The PDK used here is ASAP7 with modified .lib files: the timing, capacitance and power values were changed, while the .lef, .gds and wire RC files are unchanged. All results below are for the modified .lib, and differ from what the original PDK gives.

<file path="src/rtl/ahb_bus_arbiter.sv">
// Two-manager AHB bus arbiter: round-robin grant with a burst-aware FSM
// that holds ownership through fixed bursts, undefined-length bursts and locked sequences.
module ahb_bus_arbiter (
  input  logic       HCLK,
  input  logic       HRESET,
  input  logic [1:0] req_i,
  input  logic [1:0] lock_i,
  input  logic [1:0] HTRANS,
  input  logic [2:0] HBURST,
  input  logic       HREADY,
  output logic [1:0] grant_o,
  output logic       mgr_sel_o,
  output logic       data_sel_o,
  output logic       HMASTLOCK
);

  typedef enum logic [1:0] {ST_FREE, ST_FIXED, ST_UNDEF, ST_LOCKED} state_t;

  localparam logic [1:0] TR_IDLE   = 2'd0;
  localparam logic [1:0] TR_NONSEQ = 2'd2;
  localparam logic [1:0] TR_SEQ    = 2'd3;
  localparam logic [2:0] BU_INCR   = 3'd1;

  state_t     r_state, w_state_nxt;
  logic [3:0] r_cnt, w_cnt_nxt;
  logic [1:0] r_grant;
  logic       r_ptr;
  logic       r_dsel;
  logic       w_mgr;
  logic       w_own_lock;
  logic       w_own_req;
  logic       w_arb;
  logic       w_winner;

  function automatic logic [3:0] f_beats_m1(input logic [2:0] burst);
    case (burst)
      3'd2, 3'd3: f_beats_m1 = 4'd3;
      3'd4, 3'd5: f_beats_m1 = 4'd7;
      3'd6, 3'd7: f_beats_m1 = 4'd15;
      default:    f_beats_m1 = 4'd0;
    endcase
  endfunction

  assign w_mgr      = r_grant[1];
  assign w_own_lock = lock_i[w_mgr];
  assign w_own_req  = req_i[w_mgr];

  always_comb begin
    w_state_nxt = r_state;
    w_cnt_nxt   = r_cnt;
    if (HREADY) begin
      if (HTRANS == TR_NONSEQ)
        w_cnt_nxt = f_beats_m1(HBURST);
      else if (HTRANS == TR_SEQ && r_cnt != 4'd0)
        w_cnt_nxt = r_cnt - 4'd1;

      case (r_state)
        ST_FREE: begin
          if (w_own_lock)
            w_state_nxt = ST_LOCKED;
          else if (HTRANS == TR_NONSEQ && HBURST >= 3'd2)
            w_state_nxt = ST_FIXED;
          else if (HTRANS == TR_NONSEQ && HBURST == BU_INCR)
            w_state_nxt = ST_UNDEF;
        end
        ST_FIXED: begin
          // A fresh NONSEQ inside FIXED restarts the burst with its own length.
          if (HTRANS == TR_IDLE)
            w_state_nxt = ST_FREE;
          else if (HTRANS == TR_SEQ && r_cnt <= 4'd1)
            w_state_nxt = ST_FREE;
          else if (HTRANS == TR_NONSEQ && HBURST == BU_INCR)
            w_state_nxt = ST_UNDEF;
          else if (HTRANS == TR_NONSEQ && HBURST < 3'd2)
            w_state_nxt = ST_FREE;
        end
        ST_UNDEF: begin
          if (HTRANS == TR_IDLE || (HTRANS == TR_NONSEQ && !w_own_req))
            w_state_nxt = ST_FREE;
        end
        ST_LOCKED: begin
          if (HTRANS == TR_IDLE && !w_own_lock)
            w_state_nxt = ST_FREE;
        end
        default: w_state_nxt = ST_FREE;
      endcase
    end
  end

  // Round-robin: r_ptr names the manager favoured when both request.
  always_comb begin
    case (req_i)
      2'b11:   w_winner = r_ptr;
      2'b10:   w_winner = 1'b1;
      2'b01:   w_winner = 1'b0;
      default: w_winner = w_mgr;
    endcase
  end

  assign w_arb = HREADY && (w_state_nxt == ST_FREE);

  always_ff @(posedge HCLK) begin
    if (HRESET) begin
      r_state <= ST_FREE;
      r_cnt   <= 4'd0;
      r_grant <= 2'b01;
      r_ptr   <= 1'b1;
      r_dsel  <= 1'b0;
    end else if (HREADY) begin
      r_state <= w_state_nxt;
      r_cnt   <= w_cnt_nxt;
      r_dsel  <= w_mgr;
      if (w_arb && w_winner != w_mgr) begin
        r_grant <= w_winner ? 2'b10 : 2'b01;
        r_ptr   <= ~w_winner;
      end
    end
  end

  assign grant_o    = r_grant;
  assign mgr_sel_o  = w_mgr;
  assign data_sel_o = r_dsel;
  assign HMASTLOCK  = lock_i[w_mgr] & ((r_state == ST_LOCKED) | w_own_lock);

endmodule

</file>
<file path="config.mk">
export PLATFORM = asap7
export DESIGN_NAME = ahb_bus_arbiter
export DESIGN_NICKNAME = d
export VERILOG_FILES = /design/src/rtl/ahb_bus_arbiter.sv
export SDC_FILE = /design/constraint.sdc
export NUM_CORES = 1
export LEC_CHECK = 0
export ABC_AREA = 1
export BUFFER_PORTS_ARGS = -buffer_cell BUFx2_ASAP7_75t_R
export CAP_MARGIN = 15
export CORE_MARGIN = 1.5
export CORE_UTILIZATION = 59
export CORNER = TC
export CTS_CLUSTER_SIZE = 24
export DETAILED_ROUTE_END_ITERATION = 10
export PLACE_DENSITY_LB_ADDON = 0.1
export SYNTH_ARGS = -nofsm -noshare
export SYNTH_HDL_FRONTEND = slang
export SYNTH_SLANG_ARGS = --single-unit
export TC_NLDM_LIB_FILES = /design/modified/asap7sc7p5t_AO_RVT_TT_nldm_211120.lib /design/modified/asap7sc7p5t_INVBUF_RVT_TT_nldm_220122.lib /design/modified/asap7sc7p5t_OA_RVT_TT_nldm_211120.lib /design/modified/asap7sc7p5t_SIMPLE_RVT_TT_nldm_211120.lib /design/modified/asap7sc7p5t_SEQ_RVT_TT_nldm_220123.lib
</file>
<file path="constraint.sdc">
# times in ps, capacitances in fF
create_clock -name HCLK -period 480 [get_ports HCLK]
set_clock_uncertainty 10 [all_clocks]
set_input_delay 24 -clock HCLK [delete_from_list [all_inputs] [get_ports HCLK]]
set_output_delay 24 -clock HCLK [all_outputs]
set_load 2 [all_outputs]
</file>
<file path="asap7_excerpts/config.mk">
# Excerpt of asap7/config.mk
# A value set with ?= is a default, which the design's own settings replace.
export DONT_USE_CELLS          = *x1p*_ASAP7* *xp*_ASAP7*
export DONT_USE_CELLS          += SDF* ICG*
export MIN_ROUTING_LAYER       ?= M2
export MIN_CLK_ROUTING_LAYER   ?= M4
export MAX_ROUTING_LAYER       ?= M7
</file>
<file path="asap7_excerpts/tech.lef">
# Excerpt of asap7/lef/asap7_tech_1x_201209.lef
LAYER M1
  TYPE ROUTING ;
  DIRECTION VERTICAL ;
  PITCH 0.036 ;
  WIDTH 0.018 ;
END M1
LAYER M2
  TYPE ROUTING ;
  DIRECTION HORIZONTAL ;
  WIDTH 0.018 ;
  PITCH 0.045 0.036 ;
END M2
LAYER M3
  TYPE ROUTING ;
  DIRECTION VERTICAL ;
  PITCH 0.036 ;
  WIDTH 0.018 ;
END M3
LAYER M4
  TYPE ROUTING ;
  DIRECTION HORIZONTAL ;
  PITCH 0.048 ;
  WIDTH 0.024 ;
END M4
LAYER M5
  TYPE ROUTING ;
  DIRECTION VERTICAL ;
  PITCH 0.048 ;
  WIDTH 0.024 ;
END M5
LAYER M6
  TYPE ROUTING ;
  DIRECTION HORIZONTAL ;
  PITCH 0.064 ;
  WIDTH 0.032 ;
END M6
LAYER M7
  TYPE ROUTING ;
  DIRECTION VERTICAL ;
  PITCH 0.064 ;
  WIDTH 0.032 ;
  TYPE ROUTING ;
  DIRECTION VERTICAL ;
END M7
# Excerpt of asap7/lef/asap7sc7p5t_28_R_1x_220121a.lef
SITE asap7sc7p5t
  CLASS CORE ;
  SIZE 0.054 BY 0.270 ;
END asap7sc7p5t
</file>
<file path="asap7_excerpts/setRC.tcl">
# Excerpt of asap7/setRC.tcl
# kohm/um and fF/um, for estimates until the routed wires are extracted.
set_layer_rc -layer M2 -resistance 4.62311E-02 -capacitance 1.84542E-01
set_layer_rc -layer M3 -resistance 3.63251E-02 -capacitance 1.53955E-01
set_layer_rc -layer M4 -resistance 2.03083E-02 -capacitance 1.89434E-01
set_layer_rc -layer M5 -resistance 1.93005E-02 -capacitance 1.71593E-01
set_layer_rc -layer M6 -resistance 1.18619E-02 -capacitance 1.76146E-01
set_layer_rc -layer M7 -resistance 1.25311E-02 -capacitance 1.47030E-01
set_wire_rc -signal -resistance 3.23151E-02 -capacitance 1.73323E-01
set_wire_rc -clock -resistance 5.13971E-02 -capacitance 1.44549E-01
</file>
<file path="asap7_excerpts/modified/cells.lib">
/* Modified .lib (not the original ASAP7 values) */
/* An excerpt, not the whole library; the values are the modified ones that the flow read. It holds,
   for a selection of cell families, the type with the most instances after synthesis. Some cells of
   the worst setup path after layout are included. Some of that path's arcs have their delay table,
   with only the index points near the path's slews and loads. Further tables are examples, with
   their first few index points only. Units and nominal conditions, the same in each file, are given
   once. Other cells, attributes and tables are omitted. */
/* /design/modified/asap7sc7p5t_AO_RVT_TT_nldm_211120.lib (modified) */
library (asap7sc7p5t_AO_RVT_TT_nldm_211120) {
  delay_model : table_lookup;
  capacitive_load_unit (1,ff);
  leakage_power_unit : "1pW";
  time_unit : "1ps";
  voltage_unit : "1V";
  nom_voltage : 0.7;
  lu_table_template (delay_template_7x7_x1) {
    variable_1 : input_net_transition;
    variable_2 : total_output_net_capacitance;
  }
  cell (AO21x1_ASAP7_75t_R) {
    area : 0.08748;
    leakage_power () {
      value : 92.2131;
    }
    pin (Y) {
      direction : output;
      function : "(A1 * A2) + (B)";
    }
    pin (A1) {
      direction : input;
      capacitance : 0.750634;
    }
    pin (A2) {
      direction : input;
      capacitance : 0.769527;
    }
    pin (B) {
      direction : input;
      capacitance : 0.770495;
    }
  }
  cell (AOI21x1_ASAP7_75t_R) {
    area : 0.11664;
    pin (Y) {
      direction : output;
      function : "(!A1 * !B) + (!A2 * !B)";
      timing () {
        related_pin : "A2";
        timing_sense : negative_unate;
        timing_type : combinational;
        cell_rise (delay_template_7x7_x1) {
          index_1 ("10, 20");
          index_2 ("0.72, 1.44, 2.88");
          values ( \
            "12.0897, 15.0682, 20.9006", \
            "14.681, 17.8565, 23.7299" \
          );
        }
      }
    }
    pin (A1) {
      direction : input;
      capacitance : 1.5019;
    }
    pin (A2) {
      direction : input;
      capacitance : 1.30044;
    }
    pin (B) {
      direction : input;
      capacitance : 1.5314;
    }
  }
}
/* /design/modified/asap7sc7p5t_INVBUF_RVT_TT_nldm_220122.lib (modified) */
library (asap7sc7p5t_INVBUF_RVT_TT_nldm_211120) {
  lu_table_template (delay_template_7x7_x1) {
    variable_1 : input_net_transition;
    variable_2 : total_output_net_capacitance;
  }
  power_lut_template (power_template_7x7_x1) {
    variable_1 : input_transition_time;
    variable_2 : total_output_net_capacitance;
  }
  cell (BUFx2_ASAP7_75t_R) {
    area : 0.0729;
    leakage_power () {
      value : 144.612;
    }
    pin (Y) {
      direction : output;
      function : "A";
      timing () {
        related_pin : "A";
        timing_sense : positive_unate;
        timing_type : combinational;
        cell_rise (delay_template_7x7_x1) {
          index_1 ("5, 10, 20");
          index_2 ("1.44, 2.88, 5.76");
          values ( \
            "12.8543, 15.371, 19.9061", \
            "14.2036, 16.6675, 21.2857", \
            "16.6558, 19.1363, 23.6513" \
          );
        }
      }
    }
    pin (A) {
      direction : input;
      capacitance : 0.65182;
    }
  }
  cell (INVx1_ASAP7_75t_R) {
    area : 0.04374;
    leakage_power () {
      value : 47.0661;
    }
    pin (Y) {
      direction : output;
      function : "!A";
      timing () {
        related_pin : "A";
        timing_sense : negative_unate;
        timing_type : combinational;
        cell_rise (delay_template_7x7_x1) {
          index_1 ("5, 10, 20");
          index_2 ("0.72, 1.44");
          values ( \
            "5.31851, 7.57776", \
            "6.69851, 8.94424", \
            "8.92676, 11.7568" \
          );
        }
      }
      internal_power () {
        related_pin : "A";
        rise_power (power_template_7x7_x1) {
          index_1 ("5, 10");
          index_2 ("0.72, 1.44, 2.88");
          values ( \
            "0.2006, 0.205849, 0.209395", \
            "0.191791, 0.196743, 0.198259" \
          );
        }
      }
    }
    pin (A) {
      direction : input;
      capacitance : 0.595131;
    }
  }
}
/* /design/modified/asap7sc7p5t_OA_RVT_TT_nldm_211120.lib (modified) */
library (asap7sc7p5t_OA_RVT_TT_nldm_211120) {
  lu_table_template (delay_template_7x7_x1) {
    variable_1 : input_net_transition;
    variable_2 : total_output_net_capacitance;
  }
  power_lut_template (power_template_7x7_x1) {
    variable_1 : input_transition_time;
    variable_2 : total_output_net_capacitance;
  }
  cell (OAI21x1_ASAP7_75t_R) {
    area : 0.11664;
    leakage_power () {
      value : 193.317;
    }
    pin (Y) {
      direction : output;
      function : "(!A1 * !A2) + (!B)";
      timing () {
        related_pin : "A1";
        timing_sense : negative_unate;
        timing_type : combinational;
        cell_rise (delay_template_7x7_x1) {
          index_1 ("20, 40");
          index_2 ("0.72, 1.44");
          values ( \
            "11.5463, 13.8777", \
            "15.0097, 18.0869" \
          );
        }
      }
      internal_power () {
        related_pin : "B";
        when : "(!A1 * A2)";
        rise_power (power_template_7x7_x1) {
          index_1 ("5, 10, 20");
          index_2 ("0.72, 1.44, 2.88");
          values ( \
            "0.401219, 0.405528, 0.412452", \
            "0.389532, 0.397337, 0.400173", \
            "0.384453, 0.386734, 0.395732" \
          );
        }
      }
    }
    pin (A1) {
      direction : input;
      capacitance : 1.53511;
    }
    pin (A2) {
      direction : input;
      capacitance : 1.31445;
    }
    pin (B) {
      direction : input;
      capacitance : 1.72595;
    }
  }
}
/* /design/modified/asap7sc7p5t_SIMPLE_RVT_TT_nldm_211120.lib (modified) */
library (asap7sc7p5t_SIMPLE_RVT_TT_nldm_211120) {
  lu_table_template (delay_template_7x7_x1) {
    variable_1 : input_net_transition;
    variable_2 : total_output_net_capacitance;
  }
  cell (NAND2x1_ASAP7_75t_R) {
    area : 0.08748;
    leakage_power () {
      value : 60.2154;
    }
    pin (Y) {
      direction : output;
      function : "(!A) + (!B)";
    }
    pin (A) {
      direction : input;
      capacitance : 1.39616;
    }
    pin (B) {
      direction : input;
      capacitance : 1.39637;
    }
  }
  cell (NAND2x2_ASAP7_75t_R) {
    area : 0.1458;
    pin (Y) {
      direction : output;
      function : "(!A) + (!B)";
      timing () {
        related_pin : "A";
        timing_sense : negative_unate;
        timing_type : combinational;
        cell_rise (delay_template_7x7_x1) {
          index_1 ("20, 40");
          index_2 ("1.44, 2.88, 5.76, 11.52");
          values ( \
            "13.4556, 16.0734, 21.1009, 31.0008", \
            "18.2237, 21.7437, 27.594, 37.5982" \
          );
        }
      }
    }
    pin (A) {
      direction : input;
      capacitance : 2.71009;
    }
    pin (B) {
      direction : input;
      capacitance : 2.87572;
    }
  }
  cell (NOR2x1_ASAP7_75t_R) {
    area : 0.08748;
    leakage_power () {
      value : 115.709;
    }
    pin (Y) {
      direction : output;
      function : "(!A * !B)";
      timing () {
        related_pin : "A";
        timing_sense : negative_unate;
        timing_type : combinational;
        cell_fall (delay_template_7x7_x1) {
          index_1 ("10, 20, 40");
          index_2 ("1.44, 2.88");
          values ( \
            "14.1147, 19.3094", \
            "17.9052, 23.2139", \
            "23.969, 30.5909" \
          );
        }
      }
    }
    pin (A) {
      direction : input;
      capacitance : 1.22166;
    }
    pin (B) {
      direction : input;
      capacitance : 1.24096;
    }
  }
  cell (OR3x1_ASAP7_75t_R) {
    area : 0.08748;
    leakage_power () {
      value : 65.1991;
    }
    pin (Y) {
      direction : output;
      function : "(A) + (B) + (C)";
      timing () {
        related_pin : "B";
        timing_sense : positive_unate;
        timing_type : combinational;
        cell_fall (delay_template_7x7_x1) {
          index_1 ("20, 40, 80");
          index_2 ("1.44, 2.88");
          values ( \
            "28.3336, 33.1998", \
            "32.0433, 36.9494", \
            "37.7259, 42.8045" \
          );
        }
      }
    }
    pin (A) {
      direction : input;
      capacitance : 0.632915;
    }
    pin (B) {
      direction : input;
      capacitance : 0.591776;
    }
    pin (C) {
      direction : input;
      capacitance : 0.592082;
    }
  }
  cell (XNOR2x2_ASAP7_75t_R) {
    area : 0.16038;
    leakage_power () {
      value : 324.056;
    }
    pin (Y) {
      direction : output;
      function : "(A * B) + (!A * !B)";
      timing () {
        related_pin : "A";
        timing_sense : positive_unate;
        timing_type : combinational;
        when : "B";
        cell_rise (delay_template_7x7_x1) {
          index_1 ("5, 10");
          index_2 ("1.44, 2.88, 5.76");
          values ( \
            "17.205, 20.1086, 25.0949", \
            "18.1121, 21.0153, 26.0027" \
          );
        }
      }
    }
    pin (A) {
      direction : input;
      capacitance : 1.21582;
    }
    pin (B) {
      direction : input;
      capacitance : 1.17544;
    }
  }
}
/* /design/modified/asap7sc7p5t_SEQ_RVT_TT_nldm_220123.lib (modified) */
library (asap7sc7p5t_SEQ_RVT_TT_nldm_220123) {
  lu_table_template (delay_template_7x7) {
    variable_1 : input_net_transition;
    variable_2 : total_output_net_capacitance;
  }
  power_lut_template (passive_power_template_7x1) {
    variable_1 : input_transition_time;
  }
  cell (DFFHQNx1_ASAP7_75t_R) {
    area : 0.2916;
    leakage_power () {
      value : 310.145;
    }
    pin (QN) {
      direction : output;
      function : "IQN";
      timing () {
        related_pin : "CLK";
        timing_sense : non_unate;
        timing_type : rising_edge;
        cell_fall (delay_template_7x7) {
          index_1 ("10, 20");
          index_2 ("5.76, 11.52");
          values ( \
            "62.1433, 79.6759", \
            "64.9265, 82.4651" \
          );
        }
      }
    }
    pin (CLK) {
      direction : input;
      capacitance : 0.612409;
      internal_power () {
        when : "(!D * !QN)";
        fall_power (passive_power_template_7x1) {
          index_1 ("5, 10, 20");
          values ( \
            "0.757465, 0.752935, 0.745148" \
          );
        }
      }
    }
    pin (D) {
      direction : input;
      capacitance : 0.72088;
    }
    ff (IQN,IQNN) {
      clocked_on : "CLK";
      next_state : "!D";
    }
  }
}
</file>
The following results are with the modified .lib, not the original.
Cells and area after synthesis, for the excerpt's cell types
Instances and area: INVx1 (count 28, total area 1.225 um^2); NAND2x1 (count 14, total area 1.225 um^2); OAI21x1 (count 12, total area 1.400 um^2); AO21x1 (count 11, total area 0.962 um^2); DFFHQNx1 (count 9, total area 2.624 um^2); OR3x1 (count 5, total area 0.437 um^2); NAND2x2 (count 4, total area 0.583 um^2); AOI21x1 (count 4, total area 0.467 um^2); BUFx2 (count 4, total area 0.292 um^2); NOR2x1 (count 3, total area 0.262 um^2); XNOR2x2 (count 1, total area 0.160 um^2); types not in the excerpt (10) (count 21, total area 2.493 um^2); all cells (count 116, total area 12.131 um^2).

Worst setup path after layout, arc by arc
Loads are pin plus wire capacitance. Wire resistance can move a delay away from a plain table lookup.

Path kind: reg2reg. Launch clock arrival: 30.5 ps.

Arcs: DFFHQNx1 (arc CLK to QN, edges rise to fall, input wire delay 0.0 ps, input transition 17.2 ps, load capacitance 10.42 fF, cell delay 77.8 ps); NAND2x1 (arc A to Y, edges fall to rise, input wire delay 0.9 ps, input transition 74.7 ps, load capacitance 1.79 fF, cell delay 30.7 ps); OAI21x1 (arc B to Y, edges rise to fall, input wire delay 0.1 ps, input transition 32.0 ps, load capacitance 1.77 fF, cell delay 14.5 ps); OAI21x1 (arc A1 to Y, edges fall to rise, input wire delay 0.2 ps, input transition 20.5 ps, load capacitance 1.24 fF, cell delay 13.3 ps); NOR2x1 (arc A to Y, edges rise to fall, input wire delay 0.1 ps, input transition 15.7 ps, load capacitance 2.81 fF, cell delay 21.1 ps); NAND2x2 (arc A to Y, edges fall to rise, input wire delay 0.4 ps, input transition 27.9 ps, load capacitance 3.02 fF, cell delay 18.5 ps); NAND2x2 (arc B to Y, edges rise to fall, input wire delay 0.3 ps, input transition 20.2 ps, load capacitance 5.89 fF, cell delay 15.3 ps); OR3x1 (arc B to Y, edges fall to fall, input wire delay 0.7 ps, input transition 21.5 ps, load capacitance 1.53 fF, cell delay 28.8 ps); AOI21x1 (arc A2 to Y, edges fall to rise, input wire delay 0.2 ps, input transition 14.8 ps, load capacitance 0.83 fF, cell delay 13.8 ps).

Data arrival time: 267.2 ps. Required time: 491.3 ps. Slack: 224.1 ps.

The following results are with the modified .lib, not the original.
==> impl_metrics.ini <==
[run_status]
status = completed

[logic_synthesis]
yosysMostFrequentCell = INVx1
synth.top_cell.area_share_pct = 21.6
ys_dominant_reg_cell = DFFHQNx1
synth_area_per_cell_um2 = 0.105
synth_nets = 128
async_reset_ff_share_pct = 0
synth-seq-area-share_pct = 21.6
yosys-top-cells-count = INVx1, NAND2x1, OAI21x1, AO21x1, DFFHQNx1
synth_top_cell_by_area = DFFHQNx1
ys_types = 21
ys_ff_latch = 9
netlist_area_um2 = 12.1
postSynthCellCount = 116
ys_warn_count = 1
synth_area_leaders = DFFHQNx1, OAI21x1, INVx1, NAND2x1, AO21x1

[critical_path]
end_kind = flip-flop
path_buf_inv = 0
worstPathArrival_ps = 267
path_delay_family = simple AND/OR/NAND/NOR gates
critPathMaxFanout = 7
slowest_delay_ps = 78
path_cells = NAND2x1 > OAI21x1 > OAI21x1 > NOR2x1 > NAND2x2 > NAND2x2 > OR3x1 > AOI21x1
crit_required_ps = 491
critPathKind = reg2reg
r2r_slack_ps = 224
worst_setup_path_start_kind = flip-flop
cp_slowest_cell = DFFHQNx1

[route]
ant_nets = 0
vias_per_cell = 5.94
dr.pass1.iters = 2
wire_per_inst_um = 1.28
drt_iter0_markers = 5
wirelength_um = 208
drc_errors = 0
vias = 963

[die]
start_util_pct = 62.7
placementRows = 16
core_region_area_um2 = 19.4
die_w_um = 7.53
ios = 17
dieArea_um2 = 56.8
chipHeight_um = 7.53

[finish]
fillers = 125
syn_to_final_growth_pct = 14.7
final_util_pct = 71.8
antenna_cells_inserted = 0
drive_above_1_share_pct = 30.8
stdcell_area_um2 = 13.9
nets = 143

[grt]
grt_pass1_wl_um = 361
grt_max_degree = 9
overflow = 0
first_global_vias = 895
grt_usage_pct = 4.74

[sta]
worstMarginPinSlew_ps = 89.3
tns_ps = 0
fmax_ghz = 3.91
setup_viol = 0
slew_headroom_pct = 72.1
period_minus_slack_ps = 256
slew_violations = 0
rsz0062_at_grt = false
min_period_over_period_pct = 53.3
setup_slack_ps = 224
finalHoldViolations = 0

[placed_design]
numPortBuffers = 16
place_ws_ps = 221
gp_congestion = 0.505
placed_area_um2 = 13.6
dp_hpwl_um = 176

[flow_run]
cap_violations = 0

[clocking]
cts_resized = 0
clk_path_buf_depth = 2
htreeDepth = 1
cts-root-buf = BUFx2
cts_setup_buffers = 0
numCtsBuffers = 3
ctsHoldBuffers = 0
clk_latency_ps = 30
cts_tree = built
cts_sinks = 9
clk_pin_slew_worst_paths_ps = 17

[worst_hold_path]
hold_path.class = in2reg

[power_and_ir_drop]
leakage_nw = 11.1
cellPowerDensity_nw_per_um2 = 6540
ir_drop_mv = 1.83
[layer usage]
layer,vias to the layer above,wire [um],track usage [%]
M1,388,-,-
M2,504,79,9.94
M3,54,97,9.09
M4,17,20,1.87
M5,0,11,2.26
M6,0,0,0
M7,-,0,0
[cells in the final DEF (no fill, tap or decap)]
master    instances
OA211x2           3
INVx3             1
XNOR2x2           1
NOR2x2            1
BUFx2            19
NAND3x1           2
OA21x2            5
OAI21x1          12
NAND2x1          14
NAND2x2           4
OR4x1             1
OR3x1             5
DFFHQNx1          9
OA31x2            2
INVx2             3
NOR2x1            3
OR2x2             1
INVx1            29
AO21x1           11
AOI21x1           4
[flip-flops by register name (all words and copies together) (netlist names)]
signal	cells
r_state	2
r_cnt	4
data_sel_o	1
grant_o	2
[report_power, final]
group          leakage, nW  internal (mW)  switching [mW]
registers             2.71         0.0328         0.00240
clock network        0.240         0.0109         0.00964
logic                 8.17         0.0154          0.0198
total                 11.1         0.0591          0.0319
[kinds of logic after synthesis]
kind of cell	Yosys count	share of synthesized area, %
compound gates	37	34.0
xor+xnor	1	1.32
buf+inv	38	16.9
flops	9	21.6
simple gates	31	26.1
[layout make-up]
type / count / area [um2] / share of cell area [%]
clock buffers: 3 / 0.219 / 1.57
clock inverters: 1 / 0.0437 / 0.314
inverters: 32 / 1.47 / 10.6
multi-input cells: 69 / 7.45 / 53.6
flip-flops and latches: 9 / 2.62 / 18.9
well taps: 32 / 0.933 / 6.71
repair buffers: 16 / 1.17 / 8.39
[per-stage QoR]
| step | std cells | hold WS [ps] | total power, mW |
|---|---|---|---|
| floorplan | 116 | 32.4 | 0.0674 |
| global placement | 158 | 35.8 | 0.0711 |
| detailed placement | 158 | 35.7 | 0.0714 |
| CTS | 162 | 1.23 | 0.0911 |
| global route | 162 | 0.671 | 0.0937 |
| finish | 162 | 0.886 | 0.0910 |
[worst register-to-register path: cells and delay by family (launching register included)]
| family | cells | stage delay, ps |
|---|---|---|
| AND/OR/NAND/NOR | 5 | 117 |
| flip-flops | 1 | 78 |
| AO/OA/AOI/OAI | 3 | 42 |
[worst paths after layout]
| path | from | end | cells after the start |
|---|---|---|---|
| max | grant_o[1] | grant_o[1] | 8 |
| min | HRESET | r_state[0] | 2 |
| max reg2reg | grant_o[1] | grant_o[1] | 8 |
| min reg2reg | grant_o[0] | grant_o[0] | 3 |
(Power assumes the default switching activity.)
